===== src/rtl/seq_scan_arbiter.sv =====
// Round-robin arbiter that scans the granted requester's W-bit word MSB-first for overlapping "1001".
// Grant-to-done is W+1 cycles; req is ignored while busy, so a requester holds req until granted.
module seq_scan_arbiter #(
   parameter int N = 4,
   parameter int W = 8
) (
   input  logic                 clk,
   input  logic                 rst,
   input  logic [N-1:0]         req,
   input  logic [N*W-1:0]       data,
   output logic [N-1:0]         gnt,
   output logic                 busy,
   output logic                 det_bit,
   output logic                 done,
   output logic [$clog2(N)-1:0] done_id,
   output logic [$clog2(W):0]   match_cnt
);

   localparam int IW = $clog2(N);
   localparam int BW = $clog2(W);
   localparam int CW = BW + 1;

   localparam logic [1:0] IDLE   = 2'd0;
   localparam logic [1:0] SHIFT  = 2'd1;
   localparam logic [1:0] REPORT = 2'd2;

   localparam logic [2:0] DS0 = 3'd0;
   localparam logic [2:0] DS1 = 3'd1;
   localparam logic [2:0] DS2 = 3'd2;
   localparam logic [2:0] DS3 = 3'd3;
   localparam logic [2:0] DS4 = 3'd4;

   logic [1:0]    state;
   logic [2:0]    dstate;
   logic [2:0]    dnext;
   logic [W-1:0]  word;
   logic [BW-1:0] bidx;
   logic [CW-1:0] acc;
   logic [CW-1:0] acc_next;
   logic [IW-1:0] ptr;
   logic [IW-1:0] sel;
   logic          sel_vld;
   logic          din;

   // Two passes: requesters above the last grant first, then wrap to the low end.
   always_comb begin
      sel_vld = 1'b0;
      sel     = '0;
      for (int i = 0; i < N; i++) begin
         if (!sel_vld && req[i] && (i > int'(ptr))) begin
            sel_vld = 1'b1;
            sel     = IW'(i);
         end
      end
      for (int i = 0; i < N; i++) begin
         if (!sel_vld && req[i] && (i <= int'(ptr))) begin
            sel_vld = 1'b1;
            sel     = IW'(i);
         end
      end
   end

   assign din = word[W-1];

   always_comb begin
      dnext = DS0;
      case (dstate)
         DS0:     dnext = din ? DS1 : DS0;
         DS1:     dnext = din ? DS1 : DS2;
         DS2:     dnext = din ? DS1 : DS3;
         DS3:     dnext = din ? DS4 : DS0;
         DS4:     dnext = din ? DS1 : DS2;
         default: dnext = DS0;
      endcase
   end

   assign acc_next = acc + {{(CW-1){1'b0}}, (dnext == DS4)};

   always_ff @(posedge clk or negedge rst) begin
      if (!rst) begin
         state     <= IDLE;
         dstate    <= DS0;
         word      <= '0;
         bidx      <= '0;
         acc       <= '0;
         ptr       <= IW'(N-1);
         done_id   <= '0;
         match_cnt <= '0;
      end else begin
         case (state)
            IDLE: begin
               if (sel_vld) begin
                  word   <= data[sel*W +: W];
                  ptr    <= sel;
                  dstate <= DS0;
                  bidx   <= '0;
                  acc    <= '0;
                  state  <= SHIFT;
               end
            end
            SHIFT: begin
               dstate <= dnext;
               acc    <= acc_next;
               word   <= {word[W-2:0], 1'b0};
               if (bidx == BW'(W-1)) begin
                  // The last bit may complete a match, so publish the post-update count.
                  match_cnt <= acc_next;
                  done_id   <= ptr;
                  state     <= REPORT;
               end else begin
                  bidx <= bidx + 1'b1;
               end
            end
            REPORT:  state <= IDLE;
            default: state <= IDLE;
         endcase
      end
   end

   // Grant and busy are combinational off req in IDLE, so they are gated by reset directly.
   assign gnt     = (rst && (state == IDLE) && sel_vld) ? ({{(N-1){1'b0}}, 1'b1} << sel) : '0;
   assign busy    = rst && ((state != IDLE) || sel_vld);
   assign det_bit = (state == SHIFT) && (dstate == DS4);
   assign done    = (state == REPORT);

endmodule


===== config.mk =====
export PLATFORM = asap7
export DESIGN_NAME = seq_scan_arbiter
export DESIGN_NICKNAME = d
export VERILOG_FILES = /design/src/rtl/seq_scan_arbiter.sv
export SDC_FILE = /design/constraint.sdc
export NUM_CORES = 1
export LEC_CHECK = 0
export BUFFER_PORTS_ARGS = -buffer_cell BUFx2_ASAP7_75t_R
export CAP_MARGIN = 0
export CELL_PAD_IN_SITES_DETAIL_PLACEMENT = 1
export CELL_PAD_IN_SITES_GLOBAL_PLACEMENT = 1
export CORE_MARGIN = 1.5
export CORE_UTILIZATION = 43
export CORNER = WC
export DETAILED_ROUTE_END_ITERATION = 7
export PLACE_DENSITY = 0.94
export SETUP_SLACK_MARGIN = 5.0
export SYNTH_ARGS = -nofsm -noshare
export SYNTH_HDL_FRONTEND = slang
export SYNTH_SLANG_ARGS = --single-unit

===== constraint.sdc =====
# times in ps, capacitances in fF
create_clock -name clk -period 558 [get_ports clk]
set_input_delay 111.6 -clock clk [delete_from_list [all_inputs] [get_ports clk]]
set_output_delay 111.6 -clock clk [all_outputs]
set_load 2 [all_outputs]

==> results.sh, run 1 <==
export IMPL_outcome="completed"
export IMPL_finalSetupViolCount=0
export IMPL_cts_buffers=3
export IMPL_cp_required_ps=446
export IMPL_rr_endpoint="word[5]"
export IMPL_die_y_um=11.1
export IMPL_fp_coreArea_um2=63.4
export IMPL_synth_top_area_share_pct=37.5
export IMPL_wirelength_m2_um=260
export IMPL_layout_common_cells="65 x BUFx2, 34 x AND2x2, 28 x DFFASRHQNx1, 28 x TIEHIx1, 21 x OA21x2"
export IMPL_switching_share_pct=41.0
export IMPL_r2r_start="state[0]"
export IMPL_worstMarginPinSlew_ps=138
export IMPL_hold_violations=0
export IMPL_m3_length_um=321
export IMPL_grtUsageTotal_pct=6.79
export IMPL_drt_iter0_markers=55
export IMPL_pwr_share_seq_pct=33.4
export IMPL_cp_arrival_ps=426
export IMPL_grt_pass1_wl_um=1090
export IMPL_ff2ff_setup_slack_ps=95
export IMPL_timing_hold_ws_ps=22.5
export IMPL_routed_via_count=2315
export IMPL_ir_worst_vdd_v=0.00180
export IMPL_clk_pin_slew_ps=75
export IMPL_p_leak_nw=370
export IMPL_tns_ps=0
export IMPL_synth_largest_area_cell="DFFASRHQNx1"
export IMPL_worstSetupPathType="flop to output port"
export IMPL_max_cap_viol_count=0
export IMPL_ioPinCount=51
export IMPL_route_m4_wl_um=61
export IMPL_cts_hold_buf=0
export IMPL_h_tree_depth=1
export IMPL_fmax_ghz=1.86
export IMPL_clockBufferDepth=2
export IMPL_rr_worst_depth=7
export IMPL_endpoint_kind="output port"
export IMPL_nets=341
export IMPL_synth_area_leaders="DFFASRHQNx1 37%, AND2x2 11%, OA21x2 7.6%"
export IMPL_rsz0062_at_grt="true"
export IMPL_area_growth_pct=24.9
export IMPL_final_setup_skew_ps=9.44
export IMPL_grt_max_degree=20
export IMPL_io_buffers=50
export IMPL_ys_seq_area_share_pct=37.5
export IMPL_synthCells=220
export IMPL_dieArea_um2=124
export IMPL_p_per_area_nw_per_um2=7510
export IMPL_drive_gt1_share_pct=45.4
export IMPL_detail_route_antenna_nets=0
export IMPL_antennaDiodeCount=0
export IMPL_power_switching_mw=0.109
export IMPL_drcViolationCount=0
export IMPL_path_max_fanout=7
export IMPL_netlist_area_um2=28.3
export IMPL_final_area_um2=35.4
export IMPL_yosysWarningCount=1
export IMPL_synth_distinct_cells=32
export IMPL_p_comb_share_pct=57.9
export IMPL_cts_root_buffer="BUFx2"
export IMPL_clkSinkCount=28
export IMPL_clockPowerShare_pct=8.7
export IMPL_wl_per_cell_um=1.89
export IMPL_hold_class="input port to asynchronous set/reset pin"
export IMPL_slowest_stage="DFFASRHQNx1"
export IMPL_layout_commonest_cell="BUFx2"
export IMPL_cp_cell_sequence="BUFx6f, OR3x1, AND3x1, AOI21x1, AND4x1, BUFx2"
export IMPL_avgSynthCellArea_um2=0.129
export IMPL_initial_utilization_pct=44.6
export IMPL_min_period_over_period_pct=96.4
export IMPL_grt_overflow_total=0
export IMPL_wl_um=680
export IMPL_gp_congestion=0.525
export IMPL_via_per_inst=6.43
export IMPL_post_route_util_pct=55.7
export IMPL_report_final_slew_viol_count=0
export IMPL_clock_latency_ps=80
export IMPL_grt_pass1_vias=2223
export IMPL_dpl_hpwl_um=535
export IMPL_crit_path_start_kind="flop"
export IMPL_dr_pass1_iters=2
export IMPL_fin_crit_ps=538
export IMPL_cp_slowest_stage_delay_ps=108
export IMPL_relSlewSlack_pct=56.8
export IMPL_placedInstanceArea_um2=34.3
export IMPL_die_x_um=11.1
export IMPL_rows=29
export IMPL_cts_tree="done"
export IMPL_ys_ff_latch=28
export IMPL_p_int_mw=0.156
metrics by stage:
stage          cells  power, mW  worst slack, ps
6_report         360      0.266             20.0
5_1_grt          360      0.277             3.02
2_1_floorplan    247      0.215             66.7
3_5_place_dp     348      0.235             68.3
3_3_place_gp     348      0.232             78.9
4_1_cts          354      0.261             13.5
what timing repair did:
item                       in CTS  in global routing
pin swaps                       0                  3
setup endpoints to repair       3                  3
setup buffers                   2                  6
resized for setup               0                  1
synth_stat cells:
| cell | number |
|---|---|
| AND2x2 | 34 |
| DFFASRHQNx1 | 28 |
| OA21x2 | 21 |
| INVx1 | 19 |
| AO21x1 | 17 |
| OR3x1 | 14 |
| NAND2x1 | 11 |
| BUFx2 | 10 |
| AND3x1 | 9 |
| AND4x1 | 7 |
| OAI22x1 | 7 |
| AO32x1 | 6 |
| OAI21x1 | 4 |
| OR4x1 | 4 |
| AOI21x1 | 3 |
| INVx2 | 3 |
| OR2x2 | 3 |
| AO221x1 | 2 |
| AOI22x1 | 2 |
| BUFx3 | 2 |
| NOR2x1 | 2 |
| OA211x2 | 2 |
| AO22x1 | 1 |
| AOI221x1 | 1 |
| INVx3 | 1 |
| NAND2x2 | 1 |
| OA22x2 | 1 |
| OR3x2 | 1 |
| OR4x2 | 1 |
| TIEHIx1 | 1 |
| XNOR2x1 | 1 |
| XOR2x2 | 1 |
cell type report:
class | count | area (µm²)
Fill cell | 486 | 28.1
Sequential cell | 28 | 10.6
Clock buffer | 4 | 0.394
Timing Repair Buffer | 63 | 4.67
Inverter | 23 | 1.09
Multi-Input combinational cell | 156 | 15.7
Tap cell | 58 | 1.69
Tie cell | 28 | 1.22
power by group through the flow:
stage	Clock, mW	Combinational [mW]	Sequential, mW
after floorplan	0	0.128	0.0863
after global placement	0	0.140	0.0916
after detailed placement	0	0.143	0.0919
after CTS	0.0232	0.149	0.0884
after global routing	0.0246	0.162	0.0902
final	0.0231	0.154	0.0887
metal layers:
layer	global-route usage (%)	share of wire, %	vias to the layer above
M5	2.72	5.3	0
M2	14.7	38	1261
M1	-	-	903
M4	2.50	9.0	21
M7	0	0	-
M6	0	0	0
M3	13.3	47	130
cells by family after synthesis:
group	share of synthesized area, %
xor gates and xnor gates	1.18
other	0.154
and+or+nand+nor	27.8
AOI/OAI and AO/OA	26.4
buffers and inverters	7.00
DFF	37.5
sequential cells by signal, summed over array words and instances (netlist names):
signal	count
bidx	3
done_id	2
state	2
word	8
dstate	3
match_cnt	4
acc	4
ptr	2
critical path, delay by kind of cell, from the launching register on:
kind | cells | cell delay [ps]
compound gates | 1 | 34
buf+inv | 2 | 73
flops | 1 | 108
simple gates | 3 | 131
worst max path at each step:
stage / start / endpoint / slack [ps] / cells after the start
after floorplan: ptr[1] / gnt[0] / 67 / 5
after global placement: req[2] / word[5] / 79 / 8
after detailed placement: req[2] / word[5] / 68 / 8
after CTS: ptr[0] / gnt[2] / 13 / 6
after global routing: ptr[1] / gnt[0] / 3 / 6
final: ptr[1] / gnt[3] / 20 / 6
Power figures use the tool's default switching activity.
==> run 2: changes to the inputs <==
--- a/config.mk
+++ b/config.mk
@@ -10,10 +10,10 @@
 export CELL_PAD_IN_SITES_DETAIL_PLACEMENT = 1
 export CELL_PAD_IN_SITES_GLOBAL_PLACEMENT = 1
 export CORE_MARGIN = 1.5
-export CORE_UTILIZATION = 43
+export CORE_UTILIZATION = 30
 export CORNER = WC
 export DETAILED_ROUTE_END_ITERATION = 7
-export PLACE_DENSITY = 0.94
+export PLACE_DENSITY = 0.74
 export SETUP_SLACK_MARGIN = 5.0
 export SYNTH_ARGS = -nofsm -noshare
 export SYNTH_HDL_FRONTEND = slang
==> run 2 against run 1 <==
Hold slack improved by 10 ps. Combinational power barely moved. Clock skew fell by 1.6 ps. Routed wire length rose by 0.59%. Global-route usage fell by 1.7 points. Cell count rose by 3.3%. Via count fell by 0.56%. Die area rose by 31%. Largest cell class unchanged. Highest routed layer unchanged.
==> results.sh, run 2 (same netlist as run 1, synthesis figures left out) <==
export IMPL_crit_cells=5
export IMPL_clockBufferDepth=2
export IMPL_antennaDiodeCount=0
export IMPL_grtUsageTotal_pct=5.06
export IMPL_detail_route_antenna_nets=0
export IMPL_hold_violations=0
export IMPL_via_per_inst=6.19
export IMPL_nets=342
export IMPL_layout_commonest_cell="BUFx2"
export IMPL_rsz0062_at_grt="true"
export IMPL_largest_register="word"
export IMPL_max_cap_viol_count=0
export IMPL_worstSetupPathType="flop to output port"
export IMPL_p_comb_share_pct=58.5
export IMPL_p_int_mw=0.150
export IMPL_endpoint_kind="output port"
export IMPL_grt_pass1_vias=2256
export IMPL_die_y_um=12.7
export IMPL_largest_reg_flops=8
export IMPL_clock_latency_ps=76
export IMPL_min_period_over_period_pct=98.6
export IMPL_die_x_um=12.7
export IMPL_ioPinCount=51
export IMPL_fin_crit_ps=550
export IMPL_placed_cells=359
export IMPL_drive_gt1_share_pct=45.0
export IMPL_rows=35
export IMPL_cp_required_ps=446
export IMPL_grt_pass1_wl_um=1100
export IMPL_wl_per_cell_um=1.84
export IMPL_relSlewSlack_pct=58.4
export IMPL_hold_class="input port to asynchronous set/reset pin"
export IMPL_initial_utilization_pct=31.0
export IMPL_critPathTopFamily="flip-flops"
export IMPL_pwr_share_seq_pct=34.6
export IMPL_grt_overflow_total=0
export IMPL_clockPowerShare_pct=6.9
export IMPL_cts_hold_buf=0
export IMPL_dr_pass1_iters=3
export IMPL_dieArea_um2=162
export IMPL_worst_path_buf_inv=2
export IMPL_largestRegisters="word (8), acc (4), match_cnt (4)"
export IMPL_cts_buffers=3
export IMPL_crit_path_frequent_cell="BUFx2"
export IMPL_path_max_fanout=6
export IMPL_h_tree_depth=1
export IMPL_area_growth_pct=25.5
export IMPL_p_leak_nw=368
export IMPL_clkSinkCount=28
export IMPL_p_per_area_nw_per_um2=7250
export IMPL_io_buffers=50
export IMPL_report_final_slew_viol_count=0
export IMPL_routed_via_count=2302
export IMPL_finalSetupViolCount=0
export IMPL_power_switching_mw=0.107
export IMPL_final_setup_skew_ps=7.85
export IMPL_drcViolationCount=0
export IMPL_cts_root_buffer="BUFx2"
export IMPL_cp_slowest_stage_delay_ps=140
export IMPL_gp_congestion=0.517
export IMPL_ir_worst_vdd_v=0.00200
export IMPL_worstMarginPinSlew_ps=133
export IMPL_slowest_stage="DFFASRHQNx1"
export IMPL_dpl_hpwl_um=536
export IMPL_fp_coreArea_um2=91.3
export IMPL_wl_um=684
export IMPL_switching_share_pct=41.4
export IMPL_drt_iter0_markers=41
export IMPL_crit_path_start_kind="flop"
export IMPL_layout_common_cells="66 x BUFx2, 34 x AND2x2, 28 x DFFASRHQNx1, 28 x TIEHIx1, 21 x OA21x2"
export IMPL_cp_cell_sequence="BUFx2, NAND2x1, AO32x1, AND4x1, BUFx2"
export IMPL_cp_arrival_ps=439
export IMPL_clk_pin_slew_ps=71
export IMPL_tns_ps=0
export IMPL_outcome="completed"
export IMPL_cts_tree="done"
export IMPL_instances_no_fill=372
export IMPL_grt_max_degree=18
export IMPL_fmax_ghz=1.82
export IMPL_rr_worst_depth=8
-- run 2: through the flow --
step / hold slack, ps / worst slack [ps] / total power [mW] / utilization (%) / instance area [µm²]
finish: 32.8 / 7.73 / 0.258 / 38.9 / 35.5
detailed placement: 100 / 59.4 / 0.234 / 37.8 / 34.6
global placement: 100 / 63.3 / 0.233 / 37.8 / 34.6
global route: 31.7 / -8.79 / 0.270 / 38.9 / 35.5
floorplan: 68.8 / 66.7 / 0.215 / - / 29.5
CTS: 34.4 / 6.86 / 0.256 / 38.5 / 35.2
-- run 2: power by group through the flow --
stage | Sequential, mW | Clock [mW] | Combinational [mW]
floorplan | 0.0863 | 0 | 0.128
global placement | 0.0917 | 0 | 0.141
detailed placement | 0.0917 | 0 | 0.143
CTS | 0.0894 | 0.0180 | 0.148
global route | 0.0911 | 0.0192 | 0.159
finish | 0.0891 | 0.0178 | 0.151
-- run 2: cell type report --
class	instances	area, µm²
sequential	28	10.6
multi-input combinational	156	15.7
tap	70	2.04
timing repair buffer	64	4.68
fill	607	55.8
tie	28	1.22
inverter	23	1.08
clock buffer	3	0.219
-- run 2: worst register-to-register path, stage by stage (launching register included) --
cell and delay (ps):
DFFASRHQNx1 140, AND2x2 51, AO21x1 45, AOI221x1 38
BUFx2 38, BUFx2 50, AND2x2 45, AO21x1 23
AO221x1 36
-- run 2: layer usage --
| layer | global-route usage (%) | up-vias | wire length [µm] |
|---|---|---|---|
| M1 | - | 904 | - |
| M2 | 11.7 | 1259 | 278 |
| M3 | 9.56 | 107 | 319 |
| M4 | 2.07 | 32 | 54 |
| M5 | 1.50 | 0 | 32 |
| M6 | 0 | 0 | 0 |
| M7 | 0 | - | 0 |
-- run 2: final timing paths --
check / start / to / slack (ps)
max: ptr[1] / gnt[0] / 8
min: rst / acc[1] / 33
max reg2reg: ptr[1] / word[0] / 76
min reg2reg: bidx[2] / bidx[2] / 98
max in group asynchronous: rst / ptr[1] / 350
min in group clk: data[24] / word[0] / 88
-- run 2: what timing repair did --
item	CTS	global route
pin swaps	0	4
gates resized for setup	0	1
setup endpoints to repair	3	4
setup buffers	5	5
